**src/rtl/pwm_capture.sv**
```systemverilog
// PWM duty-cycle capture: counts high samples over 2^N-cycle frames aligned to frame_sync.
// Optional build macro PWM_CAPTURE_DEGLITCH_EN adds a 3-tap majority filter on the pulse input.
module pwm_capture #(
  parameter int N        = 8,
  parameter bit FREE_RUN = 1'b0
) (
  input  logic         clk,
  input  logic         rst,
  input  logic         pulse_in,
  input  logic         frame_sync,
  output logic [N-1:0] digital_out,
  output logic         valid,
  output logic         sat,
  output logic         resync,
  output logic         locked
);

  typedef enum logic {SEEK = 1'b0, MEASURE = 1'b1} state_t;

  localparam logic [N-1:0] CYC_LAST = '1;
  localparam logic [N-1:0] CYC_ONE  = N'(1);

  logic p_meta_q, p_sync_q;
  logic fs_meta_q, fs_sync_q;
  logic s, fs_d;

  always_ff @(posedge clk) begin
    if (rst) begin
      p_meta_q  <= 1'b0;
      p_sync_q  <= 1'b0;
      fs_meta_q <= 1'b0;
      fs_sync_q <= 1'b0;
    end else begin
      p_meta_q  <= pulse_in;
      p_sync_q  <= p_meta_q;
      fs_meta_q <= frame_sync;
      fs_sync_q <= fs_meta_q;
    end
  end

`ifdef PWM_CAPTURE_DEGLITCH_EN
  // Majority of a clean edge tracks the middle tap, so frame_sync gets one matching stage.
  logic p_h1_q, p_h2_q, fs_dly_q;

  always_ff @(posedge clk) begin
    if (rst) begin
      p_h1_q   <= 1'b0;
      p_h2_q   <= 1'b0;
      fs_dly_q <= 1'b0;
    end else begin
      p_h1_q   <= p_sync_q;
      p_h2_q   <= p_h1_q;
      fs_dly_q <= fs_sync_q;
    end
  end

  assign s    = (p_sync_q & p_h1_q) | (p_sync_q & p_h2_q) | (p_h1_q & p_h2_q);
  assign fs_d = fs_dly_q;
`else
  assign s    = p_sync_q;
  assign fs_d = fs_sync_q;
`endif

  state_t         state_q;
  logic [N-1:0]   cyc_q;
  logic [N:0]     hi_q;
  logic [N-1:0]   dout_q;
  logic           valid_q, sat_q, resync_q, locked_q;

  logic [N:0]     total;
  logic           fs_misaligned;

  // hi_q never exceeds 2^N-1 before the last sample, so total fits in N+1 bits.
  assign total         = hi_q + {{N{1'b0}}, s};
  assign fs_misaligned = !FREE_RUN && fs_d && (cyc_q != '0);

  always_ff @(posedge clk) begin
    if (rst) begin
      state_q  <= FREE_RUN ? MEASURE : SEEK;
      locked_q <= FREE_RUN;
      cyc_q    <= '0;
      hi_q     <= '0;
      dout_q   <= '0;
      valid_q  <= 1'b0;
      sat_q    <= 1'b0;
      resync_q <= 1'b0;
    end else begin
      valid_q  <= 1'b0;
      resync_q <= 1'b0;
      if (state_q == SEEK) begin
        if (fs_d) begin
          state_q  <= MEASURE;
          locked_q <= 1'b1;
          cyc_q    <= CYC_ONE;
          hi_q     <= {{N{1'b0}}, s};
        end
      end else begin
        if (fs_misaligned) begin
          // Also covers a strobe on the last sample: that frame is dropped, not reported.
          resync_q <= 1'b1;
          cyc_q    <= CYC_ONE;
          hi_q     <= {{N{1'b0}}, s};
        end else if (cyc_q == CYC_LAST) begin
          dout_q  <= total[N] ? CYC_LAST : total[N-1:0];
          sat_q   <= total[N];
          valid_q <= 1'b1;
          cyc_q   <= '0;
          hi_q    <= '0;
        end else begin
          cyc_q <= cyc_q + CYC_ONE;
          hi_q  <= total;
        end
      end
    end
  end

  assign digital_out = dout_q;
  assign valid       = valid_q;
  assign sat         = sat_q;
  assign resync      = resync_q;
  assign locked      = locked_q;

endmodule

```
**config.mk**
```make
export PLATFORM = asap7
export DESIGN_NAME = pwm_capture
export DESIGN_NICKNAME = d
export VERILOG_FILES = /design/src/rtl/pwm_capture.sv
export SDC_FILE = /design/constraint.sdc
export NUM_CORES = 1
export LEC_CHECK = 0
export ABC_AREA = 1
export BUFFER_PORTS_ARGS = -buffer_cell BUFx2_ASAP7_75t_R
export CAP_MARGIN = 20
export CORE_ASPECT_RATIO = 1.4
export CORE_MARGIN = 1.2
export CORE_UTILIZATION = 53
export CORNER = WC
export CTS_CLUSTER_DIAMETER = 20
export CTS_CLUSTER_SIZE = 20
export DETAILED_ROUTE_END_ITERATION = 6
export HOLD_SLACK_MARGIN = 10.0
export PLACE_DENSITY = 0.77
export SETUP_SLACK_MARGIN = 40.0
export SLEW_MARGIN = 20
export SYNTH_ARGS = -nofsm -noshare
export SYNTH_HDL_FRONTEND = slang
export SYNTH_SLANG_ARGS = --single-unit
```
**constraint.sdc**
```tcl
# times in ps, capacitances in fF
create_clock -name clk -period 390 [get_ports clk]
set_clock_uncertainty 10 [all_clocks]
set_input_delay 58.5 -clock clk [delete_from_list [all_inputs] [get_ports clk]]
set_output_delay 58.5 -clock clk [all_outputs]
set_load 3 [all_outputs]
```
# Word level (Yosys, flattened, before mapping)
# Cells that the tools add are included.
# totals
ff_bits,34
out_inout_bits,12
in_bits,4
# classes
n_eq_ne,1
bitwise,2
n_addsub,2
reduce_logical,7
muxes,13
# ops
operator,n
8-bit two-way mux,5
9-bit two-way mux,4
9-bit by 1-bit adder with 9-bit output,1
"8-bit by 1-bit adder with 8-bit output, second input constant",1
"8-bit == test, second input constant",1
8-bit nonzero test,1
1-bit two-way mux,4
3-bit AND reduction,1
3-bit OR reduction,1
1-bit inverter,2
2-bit AND reduction,1
2-bit nonzero test,1
2-bit OR reduction,1
1-bit logical AND,1

# Logic depth before layout (Yosys ltp)
# Gate-level depths: netlist (run 1).
# logic_depth
depth_word,4
depth_mapped,8

# Worst setup path after synthesis (run 1)
# No wires, ideal clock.
# synth_path
path_type,register to register
from,reg hi_q[0]
to,"reg dout_q[0], in the netlist digital_out[0]"
synth_period_minus_slack_ps,380.2
path_buffers,0
setup_time_ps,29.9
required_time_ps,350.1
setup_slack_ps,9.8
arrival_time_ps,340.3
path_stages_with_launch,9
cell_sequence,DFFHQNx1 > NOR2x2 > NAND2x1 > NOR2x2 > INVx2 > OAI21x1 > NAND2x1 > NOR2x2 > AOI21x1
# synth_between
elab_chain_len,2
# synth_lines
item,line,source
from (decl),66,logic [N:0] hi_q;
from (signal assigned),95,"hi_q <= {{N{1'b0}}, s};"
from (signal assigned),102,"hi_q <= {{N{1'b0}}, s};"
from (signal assigned),111,hi_q <= total;
9-bit by 1-bit adder with 9-bit output,74,"assign total = hi_q + {{N{1'b0}}, s};"
8-bit two-way mux,104,dout_q <= total[N] ? CYC_LAST : total[N-1:0];
to (signal assigned),104,
to (decl),67,logic [N-1:0] dout_q;
# Every way passes these cells.
# A chain may end at the register's enable or synchronous reset.

# Final worst setup path (run 1)
# layout_path
from,reg cyc_q[4]
to,"reg dout_q[7], in the netlist digital_out[7]"
# layout_between
elab_chain_len,4
# layout_lines
item,line,source
from (decl),65,logic [N-1:0] cyc_q;
from (signal assigned),110,cyc_q <= cyc_q + CYC_ONE;
8-bit nonzero test,75,assign fs_misaligned = !FREE_RUN && fs_d && (cyc_q != '0);
1-bit logical AND,75,
1-bit inverter (no source line),n/a,
3-bit AND reduction (no source line) (*),n/a,
# Mark *: on every way between the ends. The rest lies on a longest branch, timed or not.

==> results of run 1 <==
-- layout by cell type (no fill, tap or decap) --
master and instances:
AND2x2 10, AOI21x1 21, BUFx4f 1, OAI21x1 12, BUFx3 5, AND4x2 1, NAND3x2 1, INVx1 32
AOI211x1 3, NAND2x1 15, XNOR2x2 3, OR3x1 4, NOR2x1 14, AND3x1 2, NOR2x2 5, INVx2 2
AND2x6 1, BUFx6f 3, AO21x1 9, INVx3 1, DFFHQNx1 34, OA21x2 3, NAND3x1 2, NOR3x1 4
BUFx2 47, NOR3x2 1, OR2x2 2, XOR2x2 5, NAND2x2 12
-- power breakdown --
group	internal, mW	switching [mW]
clock network	0.0148	0.0261
logic	0.00728	0.00994
registers	0.0825	0.00125
-- critical path: stages (launching register included) --
cell and delay, ps:
DFFHQNx1 108, NAND2x1 34, NOR2x1 24, AOI21x1 39, NOR2x2 46, BUFx3 39, AOI21x1 19, NAND2x1 19
OAI21x1 16
-- sequential cells by signal, summed over array words and instances, names as in the netlist --
register,cells
p_meta_q,1
fs_meta_q,1
state_q,1
digital_out,8
valid,1
hi_q,9
cyc_q,8
sat,1
fs_d,1
resync,1
p_sync_q,1
locked,1
-- worst max path at each step --
stage              from              to  slack [ps]
3_3_place_gp   cyc_q[4]        cyc_q[3]          14
5_1_grt        cyc_q[2]  digital_out[2]          -3
4_1_cts        cyc_q[4]  digital_out[7]           6
2_1_floorplan  cyc_q[0]  digital_out[0]          17
3_5_place_dp   cyc_q[4]        cyc_q[3]          12
6_report       cyc_q[4]  digital_out[7]          13
-- repair_timing --
action / 4_1_cts / 5_1_grt
setup buffers: 3 / 9
hold buffers: 3 / 0
cloned: 0 / 1
endpoints found under the setup margin: 25 / 26
endpoints found under the hold margin: 3 / 0
pin swaps: 4 / 6
resized for setup: 3 / 9
-- kinds of logic after synthesis --
kind of cell              count (synthesis)  share of synthesized area (%)
and+or+nand+nor                          73                          28.20
DFF                                      34                          38.05
buffers and inverters                    40                          7.834
AOI/OAI and AO/OA                        48                          20.98
xor gates and xnor gates                  8                          4.924
-- metrics by stage --
stage	hold slack [ps]	area (um^2)	setup TNS (ps)	cells
global placement	61.89	30.31	0	292
global route	13.36	32.85	-9.932	315
floorplan	59.49	26.48	0	203
finish	14.28	32.85	0	315
CTS	16.00	31.45	0	305
detailed placement	63.81	30.31	0	292
-- final cells by class --
class / instances / area share [%]
clock buffers: 6 / 1.465
clock inverters: 1 / 0.2219
inverters: 34 / 4.616
multi-input cells: 130 / 46.21
flip-flops and latches: 34 / 30.18
well taps: 60 / 5.326
repair buffers: 50 / 11.98
-- per-layer routing --
metal	global-route usage (%)	routed length, um
M2	11.35	146
M3	16.30	273
M4	1.929	17
M5	1.737	12
M6	0	0
M7	0	0
==> run summary, run 1 <==
hold path cells - 3
Synth Flop Type - DFFHQNx1
storage element area - 9.914 um^2
status - complete, no violations
global-route wire length before repair - 738 um
worst-case clock buffer depth - 2
Via-to-Cell Ratio - 5.463
final worst path period need - 377.1 ps
drt drc - 0
post-layout util - 69.54%
core area - 47.24 um^2
MaxCap Viol Count - 0
multi-input logic area - 15.18 um^2
Synth area leader - DFFHQNx1
critical path startpoint category - flip-flop
CTS clk-pin slew, worst paths - 50 ps
Synth cell types - 25
Pwr Density - 4332 nW/um^2
CP arrival - 421 ps
required time worst endpoint - 434 ps
WL/cell - 1.422 um
die area - 89.04 um^2
Lkg Pwr - 420.9 nW
post-synth net total - 207
DP HPWL - 345.4 um
HP Start - rst
R2R Setup Slk - 13 ps
Worst Slack Setup Final - 12.91 ps
Gate Count Post-Synth - 203
actual slew at the worst max-slew pin - 132.6 ps
pre-CTS WS - 11.71 ps
register area share after synthesis - 38.05%
RSZ-0062 raised after global routing - true
initial core utilization - 55.15%
R2R Path End - digital_out[7]
initial DRC count - 26
Post-DRT Antenna Nets - 0
GRT Total Usage - 6.575%
H-tree depth - 2
Setup CP Type - reg2reg
Final nets - 259
largest net degree at the start of global routing - 16
synth top area cells - DFFHQNx1 38%, AOI21x1 9.4%, NAND2x1 8.4%, INVx1 5.5%, OAI21x1 5.4%
most frequent cells after synthesis - 34 x DFFHQNx1, 33 x INVx1, 25 x NAND2x1
Synth warnings - 1
I/O pins - 16
fill cell count - 240
CP Max Fanout - 6
Register-to-Register Path Depth - 8
routed wire length - 448 um
Syn Area/Cell - 0.1283 um^2
Die Ht - 10.70 um
share of cells above drive strength 1 - 40.39%
Area Overhead vs Synth - 26.08%
#FFs+latches synth - 34
CTS tree - done
Die Wd - 8.325 um
Worst Hold Class - in2reg
Final setup viols - 0
Hold EP - fs_d
root buffer cell - BUFx2
ys async rst share - 0%
top cell type's share of synthesized area - 38.05%
gr ovfl total - 0
Peak VDD IR - 3.658 mV
Slew Limit Fails - 0
CTS buffer count - 5
Tcrit/Tclk final - 96.69%
slew margin rel. - 58.56%
DR vias - 1,721
final hold vios - 0
number of antenna diodes - 0
Reg-to-Reg Start - cyc_q[4]
Clock Latency Late Sink - 76 ps
Buffers on Ports - 15
Placer Congestion - 0.4691
clk sink count - 34
vias in the first global route - 1,765
Worst setup EP type - flip-flop
first-pass iteration count of the detailed router - 2
most frequent cell after synthesis - DFFHQNx1
post-route total power - 0.1423 mW
FMAX - 2652 MHz
row count - 30
Post-Syn Area - 26.05 um^2
Power figures use the tool's default switching activity.
==> inputs of run 2 (changes only) <==
- BUFFER_PORTS_ARGS: -buffer_cell BUFx2_ASAP7_75t_R -> not set
- CORE_UTILIZATION: 53 -> 56
- DONT_BUFFER_PORTS: not set -> 1
- PLACE_DENSITY: 0.77 -> 0.78
==> run 2 against run 1 <==
Worst hold slack improved by 4.1 ps. Sequential share of layout area increased by 0.90 points. Largest power group unchanged. Maximum frequency increased by 4.0%. Sequential cell count unchanged. Clock-buffer cell count unchanged. Sequential power about the same.
==> run summary, run 2 (synthesis gave the netlist of run 1 again) <==
Clock Latency Late Sink - 79 ps (was 76 ps)
root buffer cell - BUFx2 (unchanged)
WL M3 - 287 um (was 273 um)
routed wire length - 475 um (was 448 um)
Slew Limit Fails - 0 (unchanged)
vias in the first global route - 1,722 (was 1,765)
initial core utilization - 58.69% (was 55.15%)
switching fraction of total power - 27.31% (was 26.21%)
final worst path period need - 362.7 ps (was 377.1 ps)
Die Ht - 10.47 um (was 10.70 um)
Tcrit/Tclk final - 92.99% (was 96.69%)
initial DRC count - 28 (was 26)
Peak VDD IR - 2.627 mV (was 3.658 mV)
wire length on M4 - 23 um (was 17 um)
crit-path leading delay family - simple AND/OR/NAND/NOR gates (unchanged)
number of antenna diodes - 0 (unchanged)
Area Overhead vs Synth - 22.44% (was 26.08%)
DP HPWL - 353.8 um (was 345.4 um)
Final nets - 246 (was 259)
CTS clk-pin slew, worst paths - 53 ps (was 50 ps)
Worst Hold Class - in2reg (unchanged)
Die Wd - 8.164 um (was 8.325 um)
drt drc - 0 (unchanged)
CP arrival - 410 ps (was 421 ps)
largest net degree at the start of global routing - 19 (was 16)
CP bufs+invs - 1 (unchanged)
actual slew at the worst max-slew pin - 143.0 ps (was 132.6 ps)
Buffers on Ports - 0 (was 15)
Largest register FFs - 9 (unchanged)
crit path cell chain - NAND2x1 -> NOR2x1 -> AOI21x1 -> NOR2x2 -> BUFx3 -> AOI21x1 -> NAND2x1 -> OAI21x1 (unchanged)
clk sink count - 34 (unchanged)
first-pass iteration count of the detailed router - 2 (unchanged)
I/O pins - 16 (unchanged)
FMAX - 2757 MHz (was 2652 MHz)
Via-to-Cell Ratio - 5.748 (was 5.463)
part of the power in the clock network - 30.4% (was 28.7%)
Placer Congestion - 0.5141 (was 0.4691)
fill cell count - 228 (was 240)
Lkg Pwr - 400.3 nW (was 420.9 nW)
Int Pwr - 0.1051 mW (was 0.1046 mW)
critical path startpoint category - flip-flop (unchanged)
Pwr Density - 4548 nW/um^2 (was 4332 nW/um^2)
GRT Total Usage - 7.017% (was 6.575%)
status - complete, no violations (unchanged)
required time worst endpoint - 438 ps (was 434 ps)
H-tree depth - 2 (unchanged)
RSZ-0062 raised after global routing - true (unchanged)
row count - 29 (was 30)
DR vias - 1,730 (was 1,721)
worst-case clock buffer depth - 2 (unchanged)
most common cell after layout, fill and taps aside - DFFHQNx1 (was BUFx2)
final hold vios - 0 (unchanged)
Largest Register - hi_q (unchanged)
CP Max Fanout - 6 (unchanged)
setup TNS - 0 ps (unchanged)
M2 WL - 147 um (was 146 um)
CTS buffer count - 5 (unchanged)
part of the power in combinational logic - 11.8% (was 12.3%)
slew margin rel. - 55.33% (was 58.56%)
Cell Area, Placed - 29.16 um^2 (was 30.31 um^2)
Max Used Layer - M5 (unchanged)
WL/cell - 1.578 um (was 1.422 um)
crit-path max cell delay - 108 ps (about the same)
post-route cell area - 31.90 um^2 (was 32.85 um^2)
Setup CP Type - reg2reg (unchanged)
Final setup viols - 0 (unchanged)
MaxCap Viol Count - 0 (unchanged)
die area - 85.48 um^2 (was 89.04 um^2)
Net Sw Power - 0.03962 mW (was 0.03730 mW)
multi-input logic area - 15.12 um^2 (was 15.18 um^2)
most frequent cells in the layout - 34 x DFFHQNx1, 32 x BUFx2, 31 x INVx1 (was 47 x BUFx2, 34 x DFFHQNx1, 32 x INVx1)
Worst setup EP type - flip-flop (unchanged)
part of the power in registers - 57.8% (was 58.9%)
global-route wire length before repair - 770 um (was 738 um)
CP max stage cell - DFFHQNx1 (unchanged)
gr ovfl total - 0 (unchanged)
CTS tree - done (unchanged)
post-layout util - 71.86% (was 69.54%)
core area - 44.40 um^2 (was 47.24 um^2)
Post-DRT Antenna Nets - 0 (unchanged)
storage element area - 9.914 um^2 (unchanged)
share of cells above drive strength 1 - 37.45% (was 40.39%)
[run 2: cell types whose count changed in the layout (fill, tap and decap cells not counted), sizes merged]
cell	delta
BUF	-13
INV	+1
[run 2: per-stage QoR]
stage | worst slack (ps) | power, mW | hold WS [ps] | cells
after detailed placement | 7.573 | 0.1020 | 43.51 | 275
after global placement | 11.34 | 0.1018 | 42.59 | 275
after floorplan | 17.33 | 0.09979 | 59.49 | 203
final | 27.32 | 0.1451 | 18.42 | 301
after global routing | 18.78 | 0.1486 | 13.10 | 301
after CTS | 25.97 | 0.1445 | 17.98 | 295
[run 2: tightest hold or removal path: stages]
cell    delay (ps)
BUFx2           23
AND2x2          28
BUFx2           27
[run 2: metal layers]
metal,vias to the layer above,global-route usage (%)
M1,712,-
M2,932,11.85
M3,65,17.46
M4,21,2.046
M5,0,2.013
M6,0,0
M7,-,0
[run 2: cell type report]
type / count / area share [%]
repair buffers: 37 / 9.461
inverters: 34 / 4.799
clock inverters: 2 / 0.4570
flip-flops and latches: 34 / 31.08
well taps: 58 / 5.302
clock buffers: 6 / 1.508
multi-input cells: 130 / 47.40
[run 2: worst paths after layout]
kind,start,end,slack (ps),cells after the start
min,pulse_in,p_meta_q,18,3
min reg2reg,fs_meta_q,fs_d,63,1
max reg2reg,cyc_q[7],digital_out[7],27,8
max,cyc_q[7],digital_out[7],27,8
[run 2: what timing repair did]
action,CTS,global route
setup endpoints to repair,25,26
resized for setup,8,7
setup buffers,7,5
hold endpoints to repair,22,0
cloned,0,1
pin swaps,9,14
hold buffers,5,0
[run 2: power by group through the flow]
stage	logic [mW]	clock network, mW	registers [mW]
final	0.0171	0.0442	0.0838
after global routing	0.0179	0.0468	0.0840
after CTS	0.0168	0.0438	0.0838
after detailed placement	0.0146	0	0.0874
after global placement	0.0144	0	0.0874
after floorplan	0.0122	0	0.0876
==> inputs of run 3 (changes only) <==
- ABC_AREA: 1 -> 0
==> run 3 against run 2 <==
The flow now finishes with violations (hold timing). Total power is 3.3% higher. Global-route usage rose by 0.66 points. Sequential cell count did not move. Worst hold slack lost 62 ps. Maximum frequency shrank 5.4%. Final cell count increased by 4.7%. Largest power group unchanged. Area after synthesis up 3.9%. Critical path depth decreased by 1. Critical endpoint is now cyc_q[2].
==> run summary, run 3 <==
status - finished, violations left (was complete, no violations)
failing checks - hold timing
Area Overhead vs Synth - 21.55% (was 22.44%)
final hold vios - 13 (was 0)
MaxCap Viol Count - 0 (unchanged)
GRT Total Usage - 7.676% (was 7.017%)
Post-DRT Antenna Nets - 0 (unchanged)
CP Max Fanout - 5 (was 6)
Synth cell types - 31 (was 25)
Gate Count Post-Synth - 205 (was 203)
register area share after synthesis - 36.64% (was 38.05%)
row count - 29 (unchanged)
#FFs+latches synth - 34 (unchanged)
critical path startpoint category - flip-flop (unchanged)
Worst Slack Setup Final - 6.468 ps (was 27.32 ps)
Peak VDD IR - 2.917 mV (was 2.627 mV)
Pwr Density - 4555 nW/um^2 (was 4548 nW/um^2)
pre-CTS WS - 10.48 ps (was 7.573 ps)
Via-to-Cell Ratio - 6.460 (was 5.748)
post-layout util - 72.03% (was 71.86%)
RSZ-0062 raised after global routing - true (unchanged)
Placer Congestion - 0.4886 (was 0.5141)
Hold EP - cyc_q[2] (was p_meta_q)
HP Start - rst (was pulse_in)
Largest Register - hi_q (unchanged)
post-route total power - 0.1498 mW (was 0.1451 mW)
initial DRC count - 69 (was 28)
required time worst endpoint - 435 ps (was 438 ps)
Lkg Pwr - 457.3 nW (was 400.3 nW)
FMAX - 2607 MHz (was 2757 MHz)
complex-gate fraction of the synthesized area - 22.68% (was 20.98%)
Worst Hold Class - in2reg (unchanged)
fraction of synthesized cell area in xor and xnor cells - 2.963% (was 4.924%)
wire length on M4 - 40 um (was 23 um)
M2 WL - 177 um (was 147 um)
hold path cells - 1 (was 3)
Largest register FFs - 9 (unchanged)
H-tree depth - 2 (unchanged)
CTS clk-pin slew, worst paths - 49 ps (was 53 ps)
Final Non-Filler Cells - 315 (was 301)
I/O pins - 16 (unchanged)
minimum hold slack - -43.34 ps (was 18.42 ps)
Buffers on Ports - 0 (unchanged)
Register-to-Register Path Depth - 7 (was 8)
Cells after DPL - 275 (unchanged)
final worst path period need - 383.5 ps (was 362.7 ps)
Post-Syn Area - 27.06 um^2 (was 26.05 um^2)
adder-cell area share of the yosys netlist - 0% (unchanged)
crit-path max cell delay - 98 ps (was 108 ps)
vias in the first global route - 1,996 (was 1,722)
R2R Setup Slk - 6 ps (was 27 ps)
core area - 45.66 um^2 (was 44.40 um^2)
setup TNS - 0 ps (unchanged)
share of cells above drive strength 1 - 43.19% (was 37.45%)
clk sink count - 34 (unchanged)
Final nets - 261 (was 246)
DP HPWL - 374.2 um (was 353.8 um)
simple-gate portion of the synthesized area - 27.26% (was 28.20%)
first-pass iteration count of the detailed router - 4 (was 2)
most frequent cells after synthesis - 34 x DFFHQNx1, 25 x INVx1, 14 x NOR2x1 (was 34 x DFFHQNx1, 33 x INVx1, 25 x NAND2x1)
Die Ht - 10.63 um (was 10.47 um)
largest net degree at the start of global routing - 21 (was 19)
most frequent cell after synthesis - DFFHQNx1 (unchanged)
R2R Path End - cyc_q[2] (was digital_out[7])
Tcrit/Tclk final - 98.34% (was 92.99%)
Slew Limit Fails - 0 (unchanged)
actual slew at the worst max-slew pin - 139.1 ps (was 143.0 ps)
crit path cell chain - BUFx3 -> AND4x2 -> AOI21x1 -> BUFx3 -> BUFx6f -> AO21x1 -> AOI21x1 (was NAND2x1 -> NOR2x1 -> AOI21x1 -> NOR2x2 -> BUFx3 -> AOI21x1 -> NAND2x1 -> OAI21x1)
synth top area cells - DFFHQNx1 37%, AOI221x1 5.3%, OA21x2 4.9%, NOR2x1 4.5%, INVx1 4.0% (was DFFHQNx1 38%, AOI21x1 9.4%, NAND2x1 8.4%, INVx1 5.5%, OAI21x1 5.4%)
most frequent cells in the layout - 47 x BUFx2, 34 x DFFHQNx1, 25 x INVx1 (was 34 x DFFHQNx1, 32 x BUFx2, 31 x INVx1)
Die Wd - 8.275 um (was 8.164 um)
CTS buffer count - 5 (unchanged)
die area - 87.92 um^2 (was 85.48 um^2)
Synth area leader - DFFHQNx1 (unchanged)
worst-case clock buffer depth - 2 (unchanged)
gr ovfl total - 0 (unchanged)
largest family of logic cells by synthesized area - simple AND/OR/NAND/NOR gates (unchanged)
initial core utilization - 59.26% (was 58.69%)
root buffer cell - BUFx2 (unchanged)
WL M3 - 299 um (was 287 um)
number of antenna diodes - 0 (unchanged)
Reg-to-Reg Start - cyc_q[6] (was cyc_q[7])
CP max stage cell - DFFHQNx1 (unchanged)
Final setup viols - 0 (unchanged)
slew margin rel. - 56.54% (was 55.33%)
routed wire length - 530 um (was 475 um)
top cell type's share of synthesized area - 36.64% (was 38.05%)
Synth Flop Type - DFFHQNx1 (unchanged)
DR vias - 2,035 (was 1,730)
Setup CP Type - reg2reg (unchanged)
ys async rst share - 0% (unchanged)
Worst setup EP type - flip-flop (unchanged)
Clock Latency Late Sink - 77 ps (was 79 ps)
Max Used Layer - M5 (unchanged)
Syn Area/Cell - 0.1320 um^2 (was 0.1283 um^2)
most common cell after layout, fill and taps aside - BUFx2 (was DFFHQNx1)
Post-CTS Hold Fix Bufs - 14 (was 5)
drt drc - 0 (unchanged)
Synth warnings - 1 (unchanged)
CP arrival - 429 ps (was 410 ps)
fill cell count - 218 (was 228)
CTS tree - done (unchanged)
WL/cell - 1.683 um (was 1.578 um)
global-route wire length before repair - 868 um (was 770 um)
post-synth net total - 209 (was 207)
[run 3: changes by cell type after synthesis, sizes merged, moves of 7 or more]
| cell | previous run | this run |
|---|---|---|
| BUF | 6 | 15 |
| NAND2 | 27 | 6 |
| OR4 | 0 | 7 |
| AND4 | 1 | 13 |
| AND3 | 2 | 9 |
| OA21 | 3 | 13 |
| OR3 | 4 | 11 |
| AOI21 | 21 | 7 |
| AOI221 | 0 | 7 |
| OAI21 | 12 | 5 |
| INV | 34 | 25 |
[run 3: where the power goes]
group / total (mW) / internal [mW] / switching, mW
Clock: 0.0530 / 0.0270 / 0.0260
Combinational: 0.0138 / 0.00636 / 0.00709
Sequential: 0.0830 / 0.0820 / 0.000920
[run 3: area by class of cell]
| class | count | area (um^2) | area share (%) |
|---|---|---|---|
| Multi-Input combinational cell | 133 | 14.67 | 44.59 |
| Sequential cell | 34 | 9.914 | 30.14 |
| Timing Repair Buffer | 58 | 4.753 | 14.45 |
| Tap cell | 58 | 1.691 | 5.142 |
| Inverter | 25 | 1.094 | 3.324 |
| Clock buffer | 7 | 0.7727 | 2.349 |
[run 3: worst max-delay path by stage]
stage / from / end / slack, ps
after floorplan: p_sync_q / digital_out[0] / -0.3
after global placement: cyc_q[2] / hi_q[3] / 17
after detailed placement: cyc_q[2] / hi_q[3] / 10
after CTS: cyc_q[3] / digital_out[5] / 9
after global routing: cyc_q[4] / digital_out[5] / -3
final: cyc_q[6] / cyc_q[2] / 6
[run 3: critical path, delay by kind of cell, from the launching register on]
family | cells | cell delay [ps]
buf+inv | 3 | 108
flops | 1 | 98
compound gates | 3 | 83
simple gates | 1 | 61
[run 3: what timing repair did]
item / 4_1_cts / 5_1_grt
endpoints found under the hold margin: 20 / 13
setup buffers: 11 / 6
gates resized for setup: 11 / 5
setup endpoints to repair: 24 / 25
pin swaps: 30 / 19
cloned: 2 / 0
[run 3: cell families after synthesis]
logic type             Yosys count
flip-flops                      34
XOR/XNOR                         5
buffers and inverters           40
AO/OA/AOI/OAI                   48
AND/OR/NAND/NOR                 78
[run 3: metal layers]
layer	vias to the layer above	GRT usage [%]
M3	100	18.33
M6	0	0
M5	0	1.892
M2	1087	13.80
M4	15	2.507
M1	833	-
M7	-	0
[run 3: metrics by stage]
stage          area, um^2  hold WS, ps
2_1_floorplan       27.21        58.13
3_3_place_gp        29.13        42.86
3_5_place_dp        29.13        42.81
4_1_cts             32.38       -49.90
5_1_grt             32.89       -50.34
6_report            32.89       -43.34
